### src/rtl/dyn_brnch_pred_sat_ghist.sv
// Dynamic branch predictor: table of saturating counters, one pending prediction, misprediction counter.
// Define DYN_BP_GHIST_EN to XOR a non-speculative global history register into the table index (gshare).
module dyn_brnch_pred_sat_ghist #(
    parameter int IDX_W  = 5,
    parameter int CNT_W  = 2,
    parameter int HIST_W = 5,
    parameter int MISS_W = 16
) (
    input  logic              clk,
    input  logic              rst,
    input  logic              lookup_vld,
    input  logic [IDX_W-1:0]  lookup_pc_idx,
    input  logic              stall,
    input  logic              resolve_vld,
    input  logic              resolve_taken,
    output logic              prediction,
    output logic              pend_vld,
    output logic              mispredict,
    output logic [MISS_W-1:0] miss_cnt
);
    localparam int DEPTH = 1 << IDX_W;
    localparam logic [CNT_W-1:0]  CTR_INIT = {1'b0, {(CNT_W-1){1'b1}}};
    localparam logic [CNT_W-1:0]  CTR_MAX  = '1;
    localparam logic [CNT_W-1:0]  CTR_ONE  = {{(CNT_W-1){1'b0}}, 1'b1};
    localparam logic [MISS_W-1:0] MISS_MAX = '1;
    localparam logic [MISS_W-1:0] MISS_ONE = {{(MISS_W-1){1'b0}}, 1'b1};

    if (CNT_W < 2 || HIST_W < 2 || HIST_W > IDX_W) begin : g_bad_params
        $error("dyn_brnch_pred_sat_ghist: need CNT_W >= 2 and 2 <= HIST_W <= IDX_W");
    end

    // lookup_vld and resolve_vld are single-cycle qualifiers with no backpressure;
    // stall=1 turns both into no-ops for capture, training, history and counting.
    logic [CNT_W-1:0] tbl [DEPTH];
    logic [IDX_W-1:0] pend_idx;
    logic             pend_pred;
    logic             trn;
    logic             cap;
    logic [IDX_W-1:0] rd_idx;
    logic [CNT_W-1:0] cur;
    logic [CNT_W-1:0] wr_val;
    logic [CNT_W-1:0] ctr_eff;

    assign trn = resolve_vld & pend_vld & ~stall;
    assign cap = lookup_vld & ~stall;

`ifdef DYN_BP_GHIST_EN
    logic [HIST_W-1:0] ghr;

    // Lookups in a training cycle still hash with the pre-update history.
    assign rd_idx = lookup_pc_idx ^ IDX_W'(ghr);

    always_ff @(posedge clk) begin
        if (rst) begin
            ghr <= '0;
        end else if (trn) begin
            ghr <= {ghr[HIST_W-2:0], resolve_taken};
        end
    end
`else
    assign rd_idx = lookup_pc_idx;
`endif

    always_comb begin
        cur    = tbl[pend_idx];
        wr_val = cur;
        if (resolve_taken) begin
            if (cur != CTR_MAX) wr_val = cur + CTR_ONE;
        end else begin
            if (cur != '0) wr_val = cur - CTR_ONE;
        end
    end

    // Forward the counter being trained this cycle so a lookup never sees a stale value.
    always_comb begin
        ctr_eff = tbl[rd_idx];
        if (trn && (pend_idx == rd_idx)) ctr_eff = wr_val;
    end

    assign prediction = lookup_vld & ctr_eff[CNT_W-1];

    always_ff @(posedge clk) begin
        if (rst) begin
            for (int i = 0; i < DEPTH; i++) tbl[i] <= CTR_INIT;
        end else if (trn) begin
            tbl[pend_idx] <= wr_val;
        end
    end

    // Training consumes the old pending entry; a same-cycle capture then replaces it.
    always_ff @(posedge clk) begin
        if (rst) begin
            pend_vld  <= 1'b0;
            pend_idx  <= '0;
            pend_pred <= 1'b0;
        end else if (cap) begin
            pend_vld  <= 1'b1;
            pend_idx  <= rd_idx;
            pend_pred <= prediction;
        end else if (trn) begin
            pend_vld  <= 1'b0;
        end
    end

    always_ff @(posedge clk) begin
        if (rst) begin
            mispredict <= 1'b0;
            miss_cnt   <= '0;
        end else begin
            mispredict <= trn & (pend_pred != resolve_taken);
            if (trn && (pend_pred != resolve_taken) && (miss_cnt != MISS_MAX)) begin
                miss_cnt <= miss_cnt + MISS_ONE;
            end
        end
    end
endmodule
### config.mk
export PLATFORM = asap7
export DESIGN_NAME = dyn_brnch_pred_sat_ghist
export DESIGN_NICKNAME = d
export VERILOG_FILES = /design/src/rtl/dyn_brnch_pred_sat_ghist.sv
export SDC_FILE = /design/constraint.sdc
export NUM_CORES = 1
export LEC_CHECK = 0
export BUFFER_PORTS_ARGS = -buffer_cell BUFx2_ASAP7_75t_R
export CAP_MARGIN = 20
export CORE_UTILIZATION = 68
export CORNER = BC
export CTS_BUF_LIST = BUFx4_ASAP7_75t_R BUFx8_ASAP7_75t_R
export CTS_CLUSTER_SIZE = 28
export DETAILED_ROUTE_END_ITERATION = 7
export HOLD_SLACK_MARGIN = 2.0
export PLACE_DENSITY = 0.89
export RECOVER_POWER = 100
export SLEW_MARGIN = 40
export SYNTH_ARGS = -nofsm -noshare
export SYNTH_HDL_FRONTEND = slang
export SYNTH_SLANG_ARGS = --single-unit
### constraint.sdc
# times in ps, capacitances in fF
create_clock -name clk -period 730 [get_ports clk]
set_input_delay 109.5 -clock clk [delete_from_list [all_inputs] [get_ports clk]]
set_output_delay 109.5 -clock clk [all_outputs]
set_load 0.5 [all_outputs]
==> results.tsv, run 1 <==
metric	value	unit
drt_iter0_drc	159	
cts-resized-gates	0	
hold_ws	41.39	ps
synth_flop_cell	DFFHQNx1	
path_delay_family	compound AO/OA/AOI/OAI gates	
yosysTopAreaCellShare	36.02	%
drt_wl_total	1.487	mm
finalCritPeriodShare	74.22	%
wl_per_cell	2.140	microns
netSwitchingFraction	30.22	%
grt_max_degree	70	
grt_usage	11.83	%
clock_tree.htree_level_count	3	
syn_nets	624	
syn_to_final_growth	4.047	%
holdPathStages	1	
drt.antenna.violating_nets	0	
rr_endpoint	pend_pred$_SDFFE_PP0P_	
crit_path_top_delay_cell	DFFHQNx1	
clock_latency	50	ps
internal_power	0.0002510	W
async_reset_ff_share	0	%
place.gp.congestion	0.6044	
synth-seq-cells	93	
reg2reg_slack	344	ps
cp_cell_sequence	BUFx2, NAND2x1, OA211x2, OR3x1, AO33x2, AO221x1, MAJx2, OA211x2, BUFx2	
setup_tns	0	ps
fmax	1846	MHz
cellPowerDensity	4592	nW/um^2
die_h	12.52	microns
hold_end	miss_cnt[14]$_SDFFE_PP0P_	
cp.arrival	432	ps
rsz0062_at_grt	false	
hold_buffers	0	
cts.sinks	93	
synthDistinctLibCells	29	
ys_top_cells_by_area	DFFHQNx1 36%, NAND2x1 9.9%, OA211x2 8.5%	
cp-start-kind	flip-flop	
drive_above_1_share	31.50	%
crit_fanout	34	
cts-root-buf	BUFx4	
avgSynthCellArea	0.1228	sq um
row_count	38	
cp.required	621	ps
numCtsBuffers	9	
endpoint_kind	output pin	
period_needed	541.8	ps
r2r_cells	9	
power.switching	0.0001087	W
num_antenna_cells	0	
die_area	156.8	sq um
clkTransAtPathRegs	23	ps
worst_path_largest_cell_delay	85	ps
vdd.ir_drop.worst	1.942	mV
vias_per_cell	7.879	
hpwl	1.036	mm
fin_nets	625	
p_clk_share	31.0	%
clockBufferDepth	2	
core_area	107.5	sq um
outcome	finished with violations	
grt_pass1_vias	4863	
p_comb_share	14.1	%
max_cap_violations	1	
portBuffers	29	
syn_inst	613	
yosys_warnings	1	
drc_errors	0	
tightest_slew	448.8	ps
slew_headroom	-40.24	%
syn-cell-area	75.29	sq um
finalClockSkew	4.400	ps
slew_viol_final	70	
start_util	70.05	%
yosysSeqAreaShare	36.02	%
crit_buf_inv	2	
via_count	5476	
post-cts-setup-buffer-count	0	
synth_largest_area_cell	DFFHQNx1	
worstHoldStart	miss_cnt[15]$_SDFFE_PP0P_	
drt_first_pass_iters	6	
failed_checks	max-capacitance violations, max-slew violations	
hold_class	flip-flop to flip-flop	
grt-ovfl-total	0	
hold_viol	0	
grt_pass1_wl	2.356	mm
power_frac_seq	54.9	%
p_leak	52.59	nW
setup_viol	0	
io_pins	30	
die_w	12.52	microns
criticalPathCategory	flip-flop to output pin	
cts_tree	done	
## how the worst max path moves through the flow
stage | cells after the start | end | slack [ps] | start
floorplan | 9 | prediction | 338 | lookup_pc_idx[0]
CTS | 9 | prediction | 210 | flip-flop
global placement | 9 | prediction | 271 | flip-flop
finish | 9 | prediction | 188 | flip-flop
detailed placement | 9 | prediction | 268 | flip-flop
global route | 9 | prediction | 180 | flip-flop
## sequential cells by signal (all words and copies together) (netlist names), named ones only
name,cells
pend_idx,5
pend_vld,1
pend_pred,1
miss_cnt,16
mispredict,1
tbl,64
## through the flow
step	total power, W	setup slack, ps	instance area, sq um	instances	util (%)
floorplan	0.0002518	337.8	75.29	613	-
global placement	0.0002547	270.7	76.57	679	71.24
CTS	0.0003583	209.8	78.38	695	72.92
detailed placement	0.0002552	268.0	76.59	679	71.26
finish	0.0003598	188.2	78.34	695	72.88
global route	0.0003669	180.0	78.34	695	72.88
## synthesized netlist by cell type (6+ instances only)
cell type	number
AND2x2	14
AND3x1	27
AO21x1	16
AO32x1	18
BUFx2	32
BUFx3	6
DFFHQNx1	93
INVx1	80
NAND2x1	85
NAND3x1	22
NOR2x1	21
OA211x2	55
OA21x2	60
OAI21x1	8
OR3x1	32
OR4x1	10
XNOR2x2	9
## cells in the final DEF (no fill, tap or decap)
| master | netlist | final |
|---|---|---|
| DFFHQNx1 | 93 | 93 |
| NAND2x1 | 85 | 85 |
| INVx1 | 80 | 80 |
| OA21x2 | 60 | 60 |
| OA211x2 | 55 | 55 |
| OR3x1 | 32 | 32 |
| BUFx2 | 32 | 30 |
| AND3x1 | 27 | 27 |
| NAND3x1 | 22 | 22 |
| NOR2x1 | 21 | 21 |
| AO32x1 | 18 | 18 |
| AO21x1 | 16 | 16 |
| AND2x2 | 14 | 14 |
| OR4x1 | 10 | 10 |
| BUFx4 | 0 | 10 |
| XNOR2x2 | 9 | 9 |
| OAI21x1 | 8 | 8 |
| OR5x1 | 5 | 5 |
| OR2x2 | 5 | 5 |
| AO33x2 | 2 | 2 |
| AO221x1 | 2 | 2 |
| MAJx2 | 2 | 2 |
| NOR3x1 | 2 | 2 |
| INVx3 | 0 | 2 |
| INVx2 | 1 | 1 |
| AOI221x1 | 1 | 1 |
| XOR2x2 | 1 | 1 |
| AOI21x1 | 1 | 1 |
| AOI211x1 | 1 | 1 |
| INVx4 | 0 | 1 |
| INVx5 | 0 | 1 |
| INVx6 | 0 | 1 |
| CKINVDCx5p33 | 0 | 1 |
## cell families after synthesis
kind of cell | count (synthesis) | share of synthesized area (%)
AOI/OAI and AO/OA | 164 | 23.97
xor gates and xnor gates | 10 | 2.130
adders and majority gates | 2 | 0.3486
buffers and inverters | 121 | 8.908
DFF | 93 | 36.02
and+or+nand+nor | 223 | 28.62
## cell type report
type | count | area, sq um
Multi-Input combinational cell | 399 | 41.47
Fill cell | 547 | 29.15
Clock buffer | 10 | 1.021
Timing Repair Buffer | 30 | 2.187
Inverter | 81 | 3.558
Clock inverter | 6 | 0.7727
Sequential cell | 93 | 27.12
Tap cell | 76 | 2.216
## layer usage
metal  track usage [%]  routed length, microns  vias up
M4               3.594                     204       44
M3               23.75                     729      408
M2               27.84                     524     2913
M5               2.585                      28        0
M1                   -                       -     2111
M6                   0                       0        0
M7                   0                       0        -
## power by group through the flow
stage	Clock, W	Sequential, W	Combinational, W
2_1_floorplan	0	0.000202	0.0000497
3_3_place_gp	0	0.000205	0.0000493
3_5_place_dp	0	0.000205	0.0000497
4_1_cts	0.000111	0.000197	0.0000500
5_1_grt	0.000117	0.000198	0.0000523
6_report	0.000112	0.000198	0.0000506
No activity file was read; power rests on OpenSTA's default activity.
==> inputs of run 2 (changes only) <==
Settings changed: CORE_UTILIZATION 68 to 57, PLACE_DENSITY 0.89 to 0.8.
Clock period 730 ps to 435 ps, I/O delays scaled along.
==> run 2 against run 1 <==
Against the previous run:
- clock skew down 0.39 ps
- utilization down 12 points
- total power up 68%
- count of clock-buffer cells in the layout up 1
- worst setup slack worse by 140 ps
- combinational power up 74%
- register-to-register slack worse by 250 ps
- flip-flop and latch count unchanged
- the run now ends clean
- highest routed layer unchanged
==> results.tsv, run 2 (synthesized netlist as in run 1, its figures left out) <==
metric	value	unit	change
cts_tree	done		unchanged
cts-resized-gates	0		unchanged
netSwitchingFraction	29.20	%	was 30.22%
final_area	78.62	sq um	was 78.34 sq um
tightest_slew	223.9	ps	was 448.8 ps
cp.depth	9		unchanged
start_util	58.00	%	was 70.05%
path_delay_family	buffers and inverters		was compound AO/OA/AOI/OAI gates
cellPowerDensity	7707	nW/um^2	was 4592 nW/um^2
vdd.ir_drop.worst	2.878	mV	was 1.942 mV
numCtsBuffers	9		unchanged
post-cts-setup-buffer-count	0		unchanged
cp-start-kind	flip-flop		unchanged
final_cell_mix	93 x DFFHQNx1, 85 x NAND2x1, 80 x INVx1, 60 x OA21x2, 55 x OA211x2		unchanged
num_antenna_cells	0		unchanged
cp_cell_sequence	BUFx6f, INVx2, NAND2x1, OA211x2, OR4x1, AO221x1, MAJx2, OA211x2, BUFx2		was BUFx2, NAND2x1, OA211x2, OR3x1, AO33x2, AO221x1, MAJx2, OA211x2, BUFx2
grt_max_degree	50		was 70
hold_viol	0		unchanged
syn_to_final_growth	4.415	%	was 4.047%
grt_pass1_vias	4882		was 4863
via_count	5544		was 5476
cts.sinks	93		unchanged
worst_path_largest_cell_delay	40	ps	was 85 ps
period_needed	389.1	ps	
place.gp.congestion	0.6148		was 0.6044
clock_tree.htree_level_count	3		unchanged
hold_ws	39.27	ps	was 41.39 ps
endpoint_kind	output pin		unchanged
clkTransAtPathRegs	21	ps	was 23 ps
setup_ws	45.89	ps	was 188.2 ps
finalClockSkew	4.005	ps	was 4.400 ps
io_pins	30		unchanged
fmax	2570	MHz	
rsz0062_at_grt	false		unchanged
reg2reg_slack	98	ps	was 344 ps
r2r_cells	10		was 9
drive_above_1_share	31.72	%	was 31.50%
crit_buf_inv	3		was 2
dp_worst_setup_slack	98.77	ps	was 268.0 ps
row_count	42		was 38
crit_top_cell	OA211x2		
die_h	13.49	microns	was 12.52 microns
hpwl	1.072	mm	was 1.036 mm
final_cells	705		was 695
crit_fanout	49		was 34
reg_top3	tbl: 64 flops, miss_cnt: 16 flops, pend_idx: 5 flops		unchanged
clock_latency	49	ps	was 50 ps
wl_per_cell	2.197	microns	was 2.140 microns
portBuffers	29		unchanged
die_w	13.49	microns	was 12.52 microns
cp.required	370	ps	was 621 ps
hold_buffers	0		unchanged
crit_path_top_delay_cell	DFFHQNx1		unchanged
drt_wl_total	1.549	mm	was 1.487 mm
grt_pass1_wl	2.426	mm	was 2.356 mm
drt_iter0_drc	109		was 159
power_frac_seq	54.5	%	was 54.9%
die_area	182.1	sq um	was 156.8 sq um
setup_viol	0		unchanged
p_comb_share	14.5	%	was 14.1%
drt_first_pass_iters	4		was 6
holdPathStages	3		was 1
internal_power	0.0004289	W	was 0.0002510 W
slew_headroom	30.04	%	was -40.24%
mostFrequentLayoutCell	DFFHQNx1		unchanged
vias_per_cell	7.864		was 7.879
setup_tns	0	ps	unchanged
hold_class	input port to flip-flop		was flip-flop to flip-flop
slew_viol_final	0		was 70
criticalPathCategory	flip-flop to output pin		unchanged
outcome	finished, final reports clean		was finished with violations
drc_errors	0		unchanged
p_clk_share	31.0	%	about the same
largest_reg_flops	64		unchanged
max_cap_violations	0		was 1
regMostFlops	tbl		unchanged
cts-root-buf	BUFx4		unchanged
power.switching	0.0001769	W	was 0.0001087 W
clockBufferDepth	2		unchanged
p_leak	52.85	nW	was 52.59 nW
grt_usage	10.47	%	was 11.83%
placed_cell_area	77.10	sq um	was 76.59 sq um
core_area	129.8	sq um	was 107.5 sq um
dp.cells	689		was 679
fin_nets	627		was 625
cp.arrival	324	ps	was 432 ps
grt-ovfl-total	0		unchanged
finalCritPeriodShare	89.45	%	
drt.antenna.violating_nets	0		unchanged
fill_cells	704		was 547
run 2: layout make-up:
| cell class | instances | area (sq um) | share of cell area, % |
|---|---|---|---|
| clock buffers | 11 | 1.196 | 1.521 |
| clock inverters | 5 | 0.4228 | 0.5378 |
| flip-flops and latches | 93 | 27.12 | 34.50 |
| well taps | 84 | 2.449 | 3.116 |
| inverters | 81 | 3.558 | 4.525 |
| repair buffers | 32 | 2.406 | 3.060 |
| multi-input cells | 399 | 41.47 | 52.74 |
run 2: worst paths after layout:
kind                                           startpoint                         to
worst max-delay path                            flip-flop                 prediction
worst min-delay path                                stall      mispredict$_SDFF_PP0_
worst max register to register                  flip-flop     pend_pred$_SDFFE_PP0P_
worst min register to register  miss_cnt[15]$_SDFFE_PP0P_  miss_cnt[14]$_SDFFE_PP0P_
run 2: worst reg2reg max path, delay by kind of cell, from the launching register on:
family / cells / stage delay [ps]
AO/OA/AOI/OAI: 4 / 111
AND/OR/NAND/NOR: 2 / 40
buffers and inverters: 3 / 121
flip-flops: 1 / 40
adder cells (fa/ha/maj): 1 / 25
run 2: per-layer routing:
layer	routed length, microns	up-vias	track usage (%)	share of wire [%]
M7	0	-	0	0
M6	0	0	0	0
M5	17	0	2.147	1.1
M4	195	23	2.760	13
M3	754	419	21.22	49
M2	581	2987	24.75	38
M1	-	2115	-	-
run 2: through the flow:
step / power, W / utilization (%)
2_1_floorplan: 0.0004225 / -
3_3_place_gp: 0.0004298 / 59.39
3_5_place_dp: 0.0004304 / 59.39
4_1_cts: 0.0006062 / 60.64
5_1_grt: 0.0006194 / 60.56
6_report: 0.0006059 / 60.56
run 2: power by group through the flow:
stage	logic [W]	clock network [W]	registers, W
5_1_grt	0.0000909	0.000198	0.000330
3_3_place_gp	0.0000865	0	0.000343
3_5_place_dp	0.0000870	0	0.000343
2_1_floorplan	0.0000833	0	0.000339
6_report	0.0000879	0.000188	0.000330
4_1_cts	0.0000874	0.000189	0.000330
==> inputs of run 3 (changes only) <==
Settings changed: REMOVE_ABC_BUFFERS set to 1.
==> run 3 against run 2 <==
Against the previous run:
- clock power is 9% lower
- critical path type unchanged
- critical endpoint unchanged
- register-to-register slack worse by 13 ps
- worst hold slack worse by 1.0 ps
- global-route usage is 0.27 points higher
- clock skew is 0.27 ps lower
- final cell count is 0.14% lower
- largest cell class unchanged
- critical path depth stayed put
- design area is 0.26% lower
- utilization is 0.16 points lower
==> results.tsv, run 3 (synthesized netlist as in run 1, its figures left out) <==
metric	value	unit	change
outcome	finished, final reports clean		unchanged
power_frac_seq	56.1	%	was 54.5%
internal_power	0.0004139	W	was 0.0004289 W
vdd.ir_drop.worst	3.131	mV	was 2.878 mV
vias_per_cell	7.852		was 7.864
setup_tns	0	ps	unchanged
final_cells	704		was 705
clockBufferDepth	2		unchanged
cts.sinks	93		unchanged
die_h	13.49	microns	unchanged
final_area	78.41	sq um	was 78.62 sq um
largest_reg_flops	64		unchanged
p_clk_share	29.2	%	was 31.0%
drc_errors	0		unchanged
reg_top3	tbl: 64 flops, miss_cnt: 16 flops, pend_idx: 5 flops		unchanged
grt-ovfl-total	0		unchanged
clock_latency	50	ps	was 49 ps
drive_above_1_share	31.77	%	was 31.72%
place.gp.congestion	0.5891		was 0.6148
reg2reg_slack	84	ps	was 98 ps
drt_wl_total	1.573	mm	was 1.549 mm
via_count	5528		was 5544
slew_headroom	22.86	%	was 30.04%
post-cts-setup-buffer-count	0		unchanged
power	0.0005904	W	was 0.0006059 W
power.switching	0.0001765	W	was 0.0001769 W
grt_max_degree	70		was 50
regMostFlops	tbl		unchanged
cp.required	370	ps	about the same
cts-resized-gates	0		unchanged
drt_first_pass_iters	4		unchanged
die_w	13.49	microns	unchanged
numCtsBuffers	9		unchanged
setup_viol	0		unchanged
placed_cell_area	77.04	sq um	was 77.10 sq um
cp.arrival	340	ps	was 324 ps
die_area	182.1	sq um	unchanged
cts-root-buf	BUFx4		unchanged
cellPowerDensity	7530	nW/um^2	was 7707 nW/um^2
cts_tree	done		unchanged
fmax	2465	MHz	was 2570 MHz
cp_cell_sequence	BUFx6f, NAND2x1, OA211x2, OR3x1, AO33x2, AO221x1, MAJx2, OA211x2, BUFx2		was BUFx6f, INVx2, NAND2x1, OA211x2, OR4x1, AO221x1, MAJx2, OA211x2, BUFx2
dp.cells	689		unchanged
fin_nets	627		unchanged
syn_to_final_growth	4.144	%	was 4.415%
final_cell_mix	93 x DFFHQNx1, 85 x NAND2x1, 79 x INVx1, 60 x OA21x2, 55 x OA211x2		was 93 x DFFHQNx1, 85 x NAND2x1, 80 x INVx1, 60 x OA21x2, 55 x OA211x2
portBuffers	29		unchanged
finalCritPeriodShare	93.25	%	was 89.45%
drt_iter0_drc	150		was 109
grt_usage	10.74	%	was 10.47%
hold_class	input port to flip-flop		unchanged
core_area	129.8	sq um	unchanged
cp-start-kind	flip-flop		unchanged
num_antenna_cells	0		unchanged
p_leak	52.67	nW	was 52.85 nW
crit_fanout	40		was 49
hpwl	1.088	mm	was 1.072 mm
io_pins	30		unchanged
hold_ws	38.27	ps	was 39.27 ps
rsz0062_at_grt	false		unchanged
period_needed	405.6	ps	was 389.1 ps
row_count	42		unchanged
max_cap_violations	0		unchanged
crit_path_top_delay_cell	DFFHQNx1		unchanged
criticalPathCategory	flip-flop to output pin		unchanged
drt.antenna.violating_nets	0		unchanged
netSwitchingFraction	29.89	%	was 29.20%
tightest_slew	246.8	ps	was 223.9 ps
endpoint_kind	output pin		unchanged
wl_per_cell	2.234	microns	was 2.197 microns
start_util	58.00	%	unchanged
clkTransAtPathRegs	21	ps	about the same
crit_top_cell	OA211x2		unchanged
hold_viol	0		unchanged
slew_viol_final	0		unchanged
clock_tree.htree_level_count	3		unchanged
grt_pass1_wl	2.440	mm	was 2.426 mm
finalClockSkew	3.732	ps	was 4.005 ps
mostFrequentLayoutCell	DFFHQNx1		unchanged
hold_buffers	0		unchanged
grt_pass1_vias	4896		was 4882
worst_path_largest_cell_delay	67	ps	was 40 ps
p_comb_share	14.7	%	was 14.5%
## run 3: cell count changes in the layout (fill, tap and decap cells not counted)
| cell | before | now |
|---|---|---|
| INVx2 | 2 | 4 |
| INVx4 | 1 | 3 |
| INVx5 | 2 | 1 |
| INVx1 | 80 | 79 |
| BUFx4 | 10 | 9 |
| BUFx8 | 1 | 0 |
| INVx3 | 1 | 0 |
## run 3: critical path, delay by kind of cell (launching register included)
family	cells	cell delay, ps
AO/OA/AOI/OAI	4	110
adder cells (fa/ha/maj)	1	24
buffers and inverters	2	45
flip-flops	1	67
AND/OR/NAND/NOR	2	30
## run 3: per-stage QoR
| step | worst slack, ps | utilization (%) |
|---|---|---|
| 6_report | 29.36 | 60.40 |
| 5_1_grt | 23.19 | 60.40 |
| 4_1_cts | 35.06 | 60.42 |
| 3_5_place_dp | 91.49 | 59.34 |
| 3_3_place_gp | 94.92 | 59.34 |
| 2_1_floorplan | 0.3485 | - |
## run 3: path summary, 6_finish.rpt
path                             start                        end  cells after the start
max                          flip-flop                 prediction                      9
min                              stall      mispredict$_SDFF_PP0_                      3
max reg2reg                  flip-flop     pend_pred$_SDFFE_PP0P_                     10
min reg2reg  miss_cnt[15]$_SDFFE_PP0P_  miss_cnt[14]$_SDFFE_PP0P_                      1
## run 3: cell type report
class | instances | area, sq um
inverters | 81 | 3.572
flip-flops and latches | 93 | 27.12
clock buffers | 9 | 0.9185
clock inverters | 6 | 0.4811
well taps | 84 | 2.449
multi-input cells | 399 | 41.47
repair buffers | 32 | 2.406
fillers | 700 | 51.41
## run 3: power groups by stage
stage               clock network (W)  registers, W   logic, W
floorplan                           0      0.000345  0.0000633
finish                       0.000172      0.000331  0.0000868
global route                 0.000182      0.000331  0.0000898
detailed placement                  0      0.000344  0.0000859
CTS                          0.000173      0.000331  0.0000862
global placement                    0      0.000344  0.0000853
## run 3: per-layer routing
layer | part of all wire [%] | wire [microns] | vias to the layer above | track usage [%]
M7 | 0 | 0 | - | 0
M4 | 11 | 180 | 55 | 2.539
M6 | 0 | 0 | 0 | 0
M5 | 2.7 | 42 | 0 | 3.370
M2 | 37 | 582 | 2946 | 25.12
M1 | - | - | 2114 | -
M3 | 49 | 769 | 413 | 21.36
